`config.mk`:
```
export PLATFORM = ihp-sg13g2
export DESIGN_NAME = li_delay_fifo_flat
export DESIGN_NICKNAME = d
export VERILOG_FILES = /design/src/rtl/li_delay_fifo_pkg.sv /design/src/rtl/li_delay_fifo_if.sv /design/src/rtl/li_delay_fifo.sv /design/src/flat_wrapper.sv
export SDC_FILE = /design/constraint.sdc
export NUM_CORES = 1
export LEC_CHECK = 0
export CORE_MARGIN = 20
export CORE_UTILIZATION = 41
export DETAILED_ROUTE_END_ITERATION = 10
export DONT_BUFFER_PORTS = 1
export MAX_ROUTING_LAYER = Metal4
export SETUP_SLACK_MARGIN = 0.3
export SLEW_MARGIN = 20
export SYNTH_ARGS = -nofsm -noshare
export SYNTH_HDL_FRONTEND = slang
export SYNTH_SLANG_ARGS = --single-unit
```
`constraint.sdc`:
```
create_clock -name CLK -period 1.25 [get_ports CLK]
set_input_delay 0.1875 -clock CLK [delete_from_list [all_inputs] [get_ports CLK]]
set_output_delay 0.1875 -clock CLK [all_outputs]
set_load 0.1 [all_outputs]
```
`src/rtl/li_delay_fifo_pkg.sv`:
```
// li_delay_fifo_pkg: sizing helpers shared by the latency-insensitive channel library
package li_delay_fifo_pkg;

    function automatic int clog2(input int n);
        int r = 0;
        while ((1 << r) < n) r++;
        return r;
    endfunction

    // Top bit index of a payload bus; a width-0 control channel still carries one bit.
    function automatic int safe_hi(input int width);
        return (width == 0) ? 0 : width - 1;
    endfunction

endpackage

```
`src/rtl/li_delay_fifo_if.sv`:
```
// li_delay_fifo_if: VALID/CONSUMED token channel into and out of li_delay_fifo
interface li_delay_fifo_if
    import li_delay_fifo_pkg::*;
#(
    parameter int width = 1
);
    logic [safe_hi(width):0] IN_WRITE;
    logic                    IN_WRITE_VALID;
    logic                    IN_WRITE_CONSUMED;
    logic                    IN_EN_WRITE;
    logic                    IN_EN_WRITE_VALID;
    logic                    IN_EN_WRITE_CONSUMED;
    logic [safe_hi(width):0] OUT_READ;
    logic                    OUT_EN_READ;
    logic                    OUT_READ_VALID;
    logic                    OUT_READ_CONSUMED;

    modport master (
        output IN_WRITE, IN_WRITE_VALID, IN_EN_WRITE, IN_EN_WRITE_VALID, OUT_READ_CONSUMED,
        input  IN_WRITE_CONSUMED, IN_EN_WRITE_CONSUMED, OUT_READ, OUT_EN_READ, OUT_READ_VALID
    );

    modport slave (
        input  IN_WRITE, IN_WRITE_VALID, IN_EN_WRITE, IN_EN_WRITE_VALID, OUT_READ_CONSUMED,
        output IN_WRITE_CONSUMED, IN_EN_WRITE_CONSUMED, OUT_READ, OUT_EN_READ, OUT_READ_VALID
    );

endinterface

```
`src/rtl/li_delay_fifo.sv`:
```
// li_delay_fifo: latency-insensitive token FIFO preloaded with init_count tokens to model an N-cycle delay
module li_delay_fifo
    import li_delay_fifo_pkg::*;
#(
    parameter int width      = 1,
    parameter int depth      = 4,
    parameter int init       = 0,
    parameter int init_count = 1
) (
    input  logic                       CLK,
    input  logic                       RST_N,
    li_delay_fifo_if.slave             ch,
    output logic [clog2(depth+1)-1:0]  COUNT
);
    localparam int DW = safe_hi(width) + 1;
    localparam int CW = clog2(depth + 1);
    localparam int PW = (depth > 1) ? clog2(depth) : 1;
    localparam logic [PW-1:0] LAST = PW'(depth - 1);

    logic [DW:0]   mem [depth];
    logic [PW-1:0] head, tail;
    logic          inp_valid, full, empty, enq, deq;

    // Full blocks enq even when a deq happens the same cycle, so CONSUMED never depends on OUT_READ_CONSUMED.
    always_comb begin
        full                    = COUNT == CW'(depth);
        empty                   = COUNT == '0;
        inp_valid               = (width == 0 || ch.IN_WRITE_VALID) && ch.IN_EN_WRITE_VALID;
        enq                     = inp_valid && !full;
        deq                     = !empty && (width == 0 || ch.OUT_READ_CONSUMED);
        ch.IN_WRITE_CONSUMED    = inp_valid ? !full : 1'b1;
        ch.IN_EN_WRITE_CONSUMED = inp_valid ? !full : 1'b1;
        ch.OUT_READ             = mem[head][DW-1:0];
        ch.OUT_EN_READ          = mem[head][DW];
        ch.OUT_READ_VALID       = !empty;
    end

    always_ff @(posedge CLK) begin
        if (!RST_N) begin
            head  <= '0;
            tail  <= PW'(init_count % depth);
            COUNT <= CW'(init_count);
            for (int i = 0; i < depth; i++) mem[i] <= (i < init_count) ? {1'b1, DW'(init)} : '0;
        end else begin
            if (enq) begin
                mem[tail] <= {ch.IN_EN_WRITE, ch.IN_WRITE};
                tail      <= (tail == LAST) ? '0 : tail + 1'b1;
            end
            if (deq) head <= (head == LAST) ? '0 : head + 1'b1;
            if (enq != deq) COUNT <= enq ? COUNT + 1'b1 : COUNT - 1'b1;
        end
    end

endmodule

```
`src/flat_wrapper.sv`:
```
// flat-port wrapper written by rule: the top's interface ports become plain ports
module li_delay_fifo_flat import li_delay_fifo_pkg::*;
#(
    parameter int width      = 1,
    parameter int depth      = 4,
    parameter int init       = 0,
    parameter int init_count = 1
)
  (CLK, RST_N, COUNT, ch_IN_WRITE, ch_IN_WRITE_VALID, ch_IN_EN_WRITE, ch_IN_EN_WRITE_VALID, ch_OUT_READ_CONSUMED, ch_IN_WRITE_CONSUMED, ch_IN_EN_WRITE_CONSUMED, ch_OUT_READ, ch_OUT_EN_READ, ch_OUT_READ_VALID);
  li_delay_fifo_if #(.width(width)) ch_i ();
  input  logic CLK;
  input  logic RST_N;
  output logic [clog2(depth+1)-1:0] COUNT;
  input wire logic [$bits(ch_i.IN_WRITE)-1:0] ch_IN_WRITE;
  input wire logic [$bits(ch_i.IN_WRITE_VALID)-1:0] ch_IN_WRITE_VALID;
  input wire logic [$bits(ch_i.IN_EN_WRITE)-1:0] ch_IN_EN_WRITE;
  input wire logic [$bits(ch_i.IN_EN_WRITE_VALID)-1:0] ch_IN_EN_WRITE_VALID;
  input wire logic [$bits(ch_i.OUT_READ_CONSUMED)-1:0] ch_OUT_READ_CONSUMED;
  output wire logic [$bits(ch_i.IN_WRITE_CONSUMED)-1:0] ch_IN_WRITE_CONSUMED;
  output wire logic [$bits(ch_i.IN_EN_WRITE_CONSUMED)-1:0] ch_IN_EN_WRITE_CONSUMED;
  output wire logic [$bits(ch_i.OUT_READ)-1:0] ch_OUT_READ;
  output wire logic [$bits(ch_i.OUT_EN_READ)-1:0] ch_OUT_EN_READ;
  output wire logic [$bits(ch_i.OUT_READ_VALID)-1:0] ch_OUT_READ_VALID;
  assign ch_i.IN_WRITE = ch_IN_WRITE;
  assign ch_i.IN_WRITE_VALID = ch_IN_WRITE_VALID;
  assign ch_i.IN_EN_WRITE = ch_IN_EN_WRITE;
  assign ch_i.IN_EN_WRITE_VALID = ch_IN_EN_WRITE_VALID;
  assign ch_i.OUT_READ_CONSUMED = ch_OUT_READ_CONSUMED;
  assign ch_IN_WRITE_CONSUMED = ch_i.IN_WRITE_CONSUMED;
  assign ch_IN_EN_WRITE_CONSUMED = ch_i.IN_EN_WRITE_CONSUMED;
  assign ch_OUT_READ = ch_i.OUT_READ;
  assign ch_OUT_EN_READ = ch_i.OUT_EN_READ;
  assign ch_OUT_READ_VALID = ch_i.OUT_READ_VALID;
  li_delay_fifo #(.width(width), .depth(depth), .init(init), .init_count(init_count)) u_core (.CLK(CLK), .RST_N(RST_N), .ch(ch_i), .COUNT(COUNT));
endmodule
```
; ---- Word-level counts from Yosys, hierarchy flattened
; Memory sizes are Yosys's and may differ from the RTL's. A register that Yosys moved wholly into a read port is not among the register bits.
; Cells that the tools add are included.
[op_classes]
addsub = 4
n_eq_ne = 4
mux = 13
n_reduce_logical = 7
[op_table]
columns = cell, count
row1 = 2-bit two-way mux, 6
row2 = 1-bit two-way mux, 6
row3 = "2-bit by 1-bit adder with 2-bit output, second input constant", 2
row4 = "2-bit equality test, second input constant", 2
row5 = "3-bit by 1-bit adder with 3-bit output, second input constant", 1
row6 = "3-bit equality test, second input constant", 1
row7 = 1-bit logical AND, 3
row8 = 3-bit zero test, 1
row9 = 3-bit two-way mux, 1
row10 = "3-bit by 1-bit subtractor with 3-bit output, second input constant", 1
row11 = 1-bit zero test, 2
row12 = 2-bit OR reduction, 1
row13 = 1-bit != test, 1
[word_totals]
register_bits = 7
ramBits = 8
inputBits = 7
out_inout_bits = 8
memories = 1
[mem_list]
columns = memory, depth, word_bits, read_ports, rd_clocked_by_memory_dff, wr, line
row1 = u_core.mem, 4, 2, 1, 1, 4, li_delay_fifo.sv:20  ; logic [DW:0] mem [depth];

; ---- Logic depth before layout (Yosys ltp)
; Gate-level depths: netlist of the first run.
[depth]
depth_word = 8
ltp_mapped = 5
mapped_depth_nobuf = 4

; ---- Worst setup path before layout of the first run
; No wires, ideal clock.
[synth_path]
kind = register to output
start = reg u_core.COUNT[2]
end = out ch_IN_WRITE_CONSUMED
arrival_time_ps = 1684
required_time_ps = 1062
path_slack_ps = -621
path_stages_with_launch = 6
path_buffers = 3
cell_sequence = dfrbpq_1 buf_8 and2_1 buf_2 nand2_1 buf_1
[synth_between]
elab_chain_len = 3
[synth_lines]
columns = element, line
row1 = start: declaration, li_delay_fifo.sv:13  ; output logic [clog2(depth+1)-1:0] COUNT
row2 = start signal: assignment, li_delay_fifo.sv:42  ; COUNT <= CW'(init_count);
row3 = start signal: assignment, li_delay_fifo.sv:50  ; if (enq != deq) COUNT <= enq ? COUNT + 1'b1 : COUNT - 1'b1;
row4 = 3-bit equality test, li_delay_fifo.sv:26  ; full = COUNT == CW'(depth);
row5 = 1-bit zero test, n/a
row6 = 1-bit two-way mux, n/a
row7 = end: declaration, flat_wrapper.sv:19  ; output wire logic [$bits(ch_i.IN_WRITE_CONSUMED)-1:0] ch_IN_WRITE_CONSUMED;
; No other way between the ends.

; ---- Worst setup path after layout of the first run
[layout_path]
start = reg u_core.COUNT[0]
end = out ch_IN_EN_WRITE_CONSUMED
[layout_between]
elab_chain_len = 3
[layout_lines]
columns = element, line
row1 = 3-bit equality test, li_delay_fifo.sv:26
row2 = 1-bit zero test, li_delay_fifo.sv:32  ; ch.IN_EN_WRITE_CONSUMED = inp_valid ? !full : 1'b1;
row3 = 1-bit two-way mux, li_delay_fifo.sv:32
row4 = end: declaration, flat_wrapper.sv:20  ; output wire logic [$bits(ch_i.IN_EN_WRITE_CONSUMED)-1:0] ch_IN_EN_WRITE_CONSUMED;
; No other way between the ends.

==> impl_results.md, run 1 <==
* Routed WL at 3033 µm
* Nature of the critical path startpoint: register
* Initial Utilization at 43.75%
* Largest net degree at the start of global routing at 11
* CP Data Arrival Time at 0.80 ns
* 1st-pass router iterations at 4
* Die extent in y at 103.9 µm
* Cell count after synthesis at 94
* # Max-Cap Violations at 0
* Count of buffers from port buffering at 0
* Area growth, synth to finish at 22.19%
* CTS Sinks at 17
* Leakage at 121.7 nW
* Crit path kind: reg2out
* Combinational power share at 15.2%
* WHS Path Cells at 1
* CTS H-tree depth at 2
* Min Tclk post-route at 0.9857 ns
* Final net count at 138
* Layout Skew at 0.01089 ns
* Post-synthesis mux area share at 6.710%
* Number of global-route vias before repair at 765
* Via count at 782
* # diodes at 0
* Worst EP required at 1.06 ns
* Tcrit/Tclk final at 78.85%
* Share of cells above drive strength 1 at 20.45%
* Die W at 103.9 µm
* Total grt overflow at 0
* GP Congestion at 0.5776
* Setup WS post-layout at 0.2643 ns
* First-pass GRT wire length at 4766 µm
* #FFs+latches synth at 17
* Top cells by count, synth: dfrbpq_1 (17), a21oi_1 (9), nand3_1 (9), o21ai_1 (9), nand4_1 (8)
* VDD IR max at 0.004767 V
* Synth area leader: dfrbpq_1
* Clk buf depth at 2
* Synth top area cells: dfrbpq_1 (50%), nand4_1 (5.2%), a21oi_1 (4.9%), nand3_1 (4.9%), o21ai_1 (4.9%)
* F_max at 1015 MHz
* Post-layout power at 0.001173 W
* Vias per inst at 5.924
* Slew headroom at 83.05%
* Hold Slack at 0.05491 ns
* Xor and xnor area share after synthesis at 2.597%
* Initial antenna violation count at 0
* GRT Total Usage at 5.852%
* Fin. max-slew vios at 0
* Status: finished, final reports clean
* Mapped Area at 1677 µm²
* Hold crit path type: in2reg
* # rows at 16
* Num CTS Buffers at 5
* DP Area at 1840 µm²
* Syn_area_per_cell at 17.84 µm²
* Post-DP HPWL at 2190 µm
* Distinct cell type count after synthesis at 29
* CTS tree: done
* Sw power at 0.0002532 W
* Worst-path clk slew at 0.06 ns
* Top cell type's share of synthesized area at 49.68%
* Final Cell Area at 2048 µm²
* FILL cells at 220
* Pint at 0.0009192 W
* Sw frac at 21.59%
* Area share of and/or/nand/nor cells after synthesis at 22.29%
* Pwr/cell area at 572.4 nW/µm²
* Detailed Route Iter0 Violations at 72
* Clock latency at the later pin of the worst-skew pair at 0.20 ns
* Post-DRT Antenna Nets at 0
* Die ar. at 10800 µm²
* Main combinational cell family by area after synthesis: simple AND/OR/NAND/NOR gates
* N_taps at 0
* CP Max Fanout at 4
* Warnings from Yosys at 1
* Least-Margin Pin Slew at 0.4249 ns
* Compound-Gate Fraction of Synth Area at 12.34%
* Final setup vio count at 0
* Sequential share of power at 66.4%
* Pre-CTS WS at 0.3252 ns
* Std-Cell Core Area at 3832 µm²
* Flip-flop cell with the highest count after synthesis: dfrbpq_1
* DR DRC count at 0
* Root buffer cell: buf_2
* Clock Power Share at 18.4%
* Max-fanout violation count at 0
* Worst setup EP type: output pin
* Wire per inst at 22.98 µm
* # IOs at 15
* Worst Reg-to-Reg Cells at 5
* RSZ-0062 raised after global routing: true
* Most common cell in the synthesized netlist: dfrbpq_1
* Post-synthesis sequential area ratio at 49.68%
* Final Hold Vio Count at 0
-- cell families after synthesis --
kind of cell	Yosys count
mux	4
flops	17
compound gates	21
other cells	1
simple gates	39
xor+xnor	3
buf+inv	9
-- power groups by stage --
stage | clock network, W | logic [W] | registers [W]
after floorplan | 0 | 0.000113 | 0.000803
after global placement | 0 | 0.000143 | 0.000790
after detailed placement | 0 | 0.000145 | 0.000790
after CTS | 0.000225 | 0.000174 | 0.000777
after global routing | 0.000241 | 0.000190 | 0.000780
final | 0.000215 | 0.000178 | 0.000779
-- timing repair --
item	in CTS	in global routing
hold buffers	0	0
setup buffers	6	4
pin swaps	3	2
resized for setup	10	2
setup endpoints to repair	7	13
-- cell usage in the layout, fill, tap and decap left out, types with 3 or more instances in the layout --
master,count
a21oi_1,9
buf_1,12
nand2_1,3
tiehi,17
o21ai_1,9
inv_1,7
buf_2,8
nand3_1,9
nand2_2,3
nor2_1,3
and2_1,3
dfrbpq_1,12
nand4_1,8
dfrbpq_2,5
-- worst max-delay path: stages, from the launching register on --
cell,delay (ns)
dfrbpq_2,0.21
nor2_2,0.06
and2_2,0.12
nand2_2,0.08
buf_16,0.12
-- through the flow --
step	util (%)	TNS, ns	cells
after floorplan	-	-0.04600	110
after global placement	48.01	0	114
after detailed placement	48.01	0	114
after CTS	52.60	0	128
after global routing	53.46	0	132
final	53.46	0	132
-- layout make-up --
class,count,area (µm²),share of cell area [%]
tie,17,123.4,6.023
clock buffer,5,45.36,2.214
sequential,17,841.9,41.10
timing repair buffer,19,252.2,12.31
clock inverter,3,16.33,0.7972
inverter,4,21.77,1.063
multi-input combinational,67,747.5,36.49
-- metal layers --
| layer | track usage, % | routed length [µm] | vias to the layer above |
|---|---|---|---|
| Metal1 | - | - | 408 |
| Metal2 | 11.29 | 1703 | 346 |
| Metal4 | 0 | 118 | 0 |
| Metal5 | - | 0 | - |
| Metal3 | 6.155 | 1211 | 28 |
-- worst paths after layout --
kind                                       start                      end  slack (ns)
worst min-delay path                       RST_N           u_core.tail[0]        0.05
worst max register to register   u_core.COUNT[1]          u_core.COUNT[0]        0.35
worst min register to register  u_core.mem[0][0]         u_core.mem[0][0]        0.33
worst max-delay path             u_core.COUNT[0]  ch_IN_EN_WRITE_CONSUMED        0.26
(Power assumes the default switching activity.)
==> run 2, diff against run 1 <==
- clock period: 1.25 -> 1 ns (I/O delays scaled with it)
==> impl_results.md, run 2 (synthesis results as in run 1) <==
* Die ar. at 10800 µm²
* Vias per inst at 5.910
* DP Area at 1853 µm²
* Fin. max-slew vios at 0
* Area growth, synth to finish at 41.13%
* Initial antenna violation count at 0
* Final net count at 151
* DR DRC count at 0
* Final Hold Vio Count at 0
* Tcrit/Tclk final at 94.64%
* 1st-pass router iterations at 4
* Root buffer cell: buf_2
* RSZ-0062 raised after global routing: true
* # IOs at 15
* Util after Layout at 61.74%
* DRT Metal2 WL at 2006 µm
* Initial Utilization at 43.75%
* Num CTS Buffers at 5
* Routed WL at 3460 µm
* Most common cell after layout, fill and taps aside: tiehi
* GP Congestion at 0.5782
* CP Max Fanout at 2
* Hold crit path type: in2reg
* Layout Skew at 0.01198 ns
* Max-fanout violation count at 0
* # diodes at 0
* Post-DP HPWL at 2061 µm
* WL Metal4 at 120 µm
* CTS H-tree depth at 2
* Highest routed layer: Metal4
* Worst-path clk slew at 0.07 ns
* Share of cells above drive strength 1 at 29.66%
* # rows at 16
* Worst setup EP type: output pin
* Leakage at 111.1 nW
* Critical Path Slowest Stage Cell: mux4_1
* Post-DRT Antenna Nets at 0
* Clock latency at the later pin of the worst-skew pair at 0.20 ns
* Pwr/cell area at 643.8 nW/µm²
* Clk buf depth at 2
* Slew headroom at 93.46%
* Die W at 103.9 µm
* Crit path kind: reg2out
* Detailed Route Iter0 Violations at 92
* First-pass GRT wire length at 5335 µm
* Status: finished, final reports clean
* Post-layout power at 0.001523 W
* Metal3 WL at 1333 µm
* Std-Cell Core Area at 3832 µm²
* Via count at 857
* Hold buffers post-CTS at 0
* FILL cells at 189
* Min Tclk post-route at 0.9464 ns
* Final Cell Area at 2366 µm²
* CP Cell Sequence: mux4_1, buf_8
* Number of global-route vias before repair at 814
* Count of buffers from port buffering at 0
* N_taps at 0
* F_max at 1057 MHz
* Hold Slack at 0.01851 ns
* Total grt overflow at 0
* Die extent in y at 103.9 µm
* CTS Sinks at 17
* Wire per inst at 23.86 µm
* Nature of the critical path startpoint: register
* CP Data Arrival Time at 0.80 ns
* CP Buf/Inv Count at 1
* GRT Total Usage at 6.572%
* Least-Margin Pin Slew at 0.1641 ns
* Crit path max-delay family: multiplexers
* Worst EP required at 0.85 ns
* Final setup vio count at 0
* CTS tree: done
* Largest net degree at the start of global routing at 11
* VDD IR max at 0.006402 V
* Largest stage delay, worst path at 0.25 ns
* # Max-Cap Violations at 0
* Most frequent cells in the layout: tiehi (17), buf_1 (15), buf_2 (12), dfrbpq_1 (11)
run 2: changes by cell type in the layout (fill, tap and decap cells not counted), sizes merged:
cell,change
buf,+13
run 2: through the flow:
step                std cells  setup WS, ns  TNS (ns)
floorplan                 110       -0.2585   -0.7468
global placement          115        0.1134         0
detailed placement        115        0.1206         0
finish                    145       0.05361         0
CTS                       137       0.03648         0
global route              145     -0.008854  -0.01759
run 2: worst paths after layout:
check                                       from          endpoint  slack (ns)  cells past startpoint
worst max-delay path                    register    ch_OUT_EN_READ        0.05                      2
worst min register to register  u_core.mem[1][0]  u_core.mem[1][0]        0.32                      2
worst min-delay path                       RST_N    u_core.tail[0]        0.02                      1
worst max register to register   u_core.COUNT[1]    u_core.head[1]        0.08                      6
run 2: area by class of cell:
| class | count | area (µm²) | area share (%) |
|---|---|---|---|
| flip-flops and latches | 17 | 843.7 | 35.66 |
| multi-input cells | 67 | 776.6 | 32.82 |
| repair buffers | 32 | 538.9 | 22.78 |
| tie cells | 17 | 123.4 | 5.215 |
| clock buffers | 5 | 45.36 | 1.917 |
| inverters | 4 | 21.77 | 0.9202 |
| clock inverters | 3 | 16.33 | 0.6902 |
run 2: where the power goes:
part,internal (W),total [W],switching [W]
combinational,0.000125,0.000276,0.000150
clock,0.000109,0.000275,0.000167
sequential,0.000953,0.000972,0.0000193
total,0.00119,0.00152,0.000337
run 2: routing by layer:
| metal | vias to the layer above | global-route usage [%] |
|---|---|---|
| Metal1 | 437 | - |
| Metal2 | 398 | 13.30 |
| Metal3 | 22 | 6.357 |
| Metal4 | 0 | 0.1366 |
| Metal5 | - | - |
run 2: timing repair:
action                                  CTS  global route
endpoints found under the setup margin   25            25
gates resized for setup                  27            10
pin swaps                                14            16
setup buffers                            14             8
==> run 3, diff against run 2 <==
- REMOVE_ABC_BUFFERS: not set -> 1
- SLEW_MARGIN: 20 -> not set
==> impl_results.md, run 3 (synthesis results as in run 1) <==
* # Max-Cap Violations at 0
* First-pass GRT wire length at 5558 µm
* Routed WL at 3468 µm
* Post-DRT Antenna Nets at 0
* Vias per inst at 5.849
* Least-Margin Pin Slew at 0.1520 ns
* Total grt overflow at 0
* Std-Cell Core Area at 3832 µm²
* Final Cell Area at 2275 µm²
* Crit path max-delay family: buffers and inverters
* GP Congestion at 0.6256
* Hold Slack at 0.04079 ns
* DR DRC count at 0
* Nature of the critical path startpoint: register
* Die W at 103.9 µm
* Final Hold Vio Count at 0
* Min Tclk post-route at 0.9709 ns
* CP Data Arrival Time at 0.82 ns
* Worst setup EP type: output pin
* CTS Sinks at 17
* Reg2Reg Setup Slack at 0.05 ns
* Fin. max-slew vios at 0
* Share of cells above drive strength 1 at 28.06%
* DP Area at 1858 µm²
* CTS H-tree depth at 2
* # rows at 16
* Most common cell after layout, fill and taps aside: tiehi
* Pint at 0.001177 W
* Wire per inst at 24.95 µm
* F_max at 1030 MHz
* # IOs at 15
* Initial antenna violation count at 0
* Metal3 WL at 1305 µm
* Critical Path Slowest Stage Cell: or3_1
* Count of buffers from port buffering at 0
* Largest net degree at the start of global routing at 11
* Clock latency at the later pin of the worst-skew pair at 0.19 ns
* Largest stage delay, worst path at 0.21 ns
* Final net count at 145
* Num CTS Buffers at 5
* GRT Total Usage at 6.911%
* Combinational power share at 17.8%
* Non-filler cells, final at 139
* Detailed Route Iter0 Violations at 88
* Status: finished, final reports clean
* Reg area at 840.1 µm²
* Die extent in y at 103.9 µm
* Sw frac at 21.98%
* Via count at 813
* CP Buf/Inv Count at 2
* Sequential share of power at 64.2%
* 1st-pass router iterations at 4
* Slew headroom at 93.94%
* Number of global-route vias before repair at 824
* Setup_tns at 0 ns
* Worst EP required at 0.85 ns
* Tcrit/Tclk final at 97.09%
* Clk buf depth at 2
* Hold crit path type: in2reg
* N_taps at 0
* Sw power at 0.0003316 W
* CP Cell Sequence: buf_1, or3_1, buf_8
* # diodes at 0
* WL Metal4 at 148 µm
* Leakage at 113.2 nW
* Worst-path clk slew at 0.06 ns
* Post-DP HPWL at 2294 µm
* Initial Utilization at 43.75%
* Pwr/cell area at 663.1 nW/µm²
* Die ar. at 10800 µm²
* Clock Power Share at 18.1%
* Max-fanout violation count at 0
* CTS tree: done
* FILL cells at 204
* Crit path kind: reg2out
* VDD IR max at 0.005779 V
* DRT Metal2 WL at 2014 µm
* Multi-input gate area at 765.7 µm²
* Post-layout power at 0.001509 W
* RSZ-0062 raised after global routing: true
* Layout Skew at 0.008432 ns
* Root buffer cell: buf_2
* Area growth, synth to finish at 35.71%
* Most frequent cells in the layout: tiehi (17), dfrbpq_1 (13), buf_1 (10), nand3_1 (9), o21ai_1 (9)
* Final setup vio count at 0
* CP Max Fanout at 3
* Post-placement cell count at 118
==> run 3: repair_timing <==
item / 4_1_cts / 5_1_grt
pin swaps: 17 / 10
setup buffers: 8 / 4
gates cloned: 0 / 0
endpoints found under the setup margin: 25 / 25
hold buffers: 0 / 1
resized for setup: 31 / 8
endpoints found under the hold margin: 0 / 1
==> run 3: worst paths after layout <==
| path | from | to | cells after the start |
|---|---|---|---|
| hold reg to reg | u_core.mem[2][1] | u_core.mem[2][1] | 2 |
| setup reg to reg | u_core.COUNT[0] | register | 6 |
| hold / removal | RST_N | u_core.COUNT[0] | 1 |
| setup / recovery | u_core.COUNT[0] | ch_OUT_READ_VALID | 3 |
==> run 3: area by class of cell <==
type | instances | area share (%)
sequential | 17 | 36.92
clock inverter | 3 | 0.7177
multi-input combinational | 67 | 33.65
inverter | 4 | 1.116
tie | 17 | 5.423
clock buffer | 5 | 1.994
timing repair buffer | 26 | 20.18
==> run 3: per-stage QoR <==
step	setup slack, ns	utilization (%)
global placement	0.1490	48.48
detailed placement	0.1310	48.48
global route	-0.01893	59.38
finish	0.02914	59.38
CTS	0.06240	56.96
floorplan	-0.8232	-
==> run 3: power by group through the flow <==
stage / clock [W] / sequential [W] / combinational [W]
3_5_place_dp: 0 / 0.000980 / 0.000199
3_3_place_gp: 0 / 0.000979 / 0.000194
4_1_cts: 0.000280 / 0.000968 / 0.000243
2_1_floorplan: 0 / 0.00100 / 0.000130
5_1_grt: 0.000308 / 0.000968 / 0.000285
6_report: 0.000273 / 0.000968 / 0.000268
==> run 3: metal layers <==
layer | share of wire, % | up-vias | track usage (%)
Metal5 | 0 | - | -
Metal3 | 38 | 31 | 6.929
Metal4 | 4.3 | 0 | 0.4098
Metal1 | - | 425 | -
Metal2 | 58 | 357 | 13.39
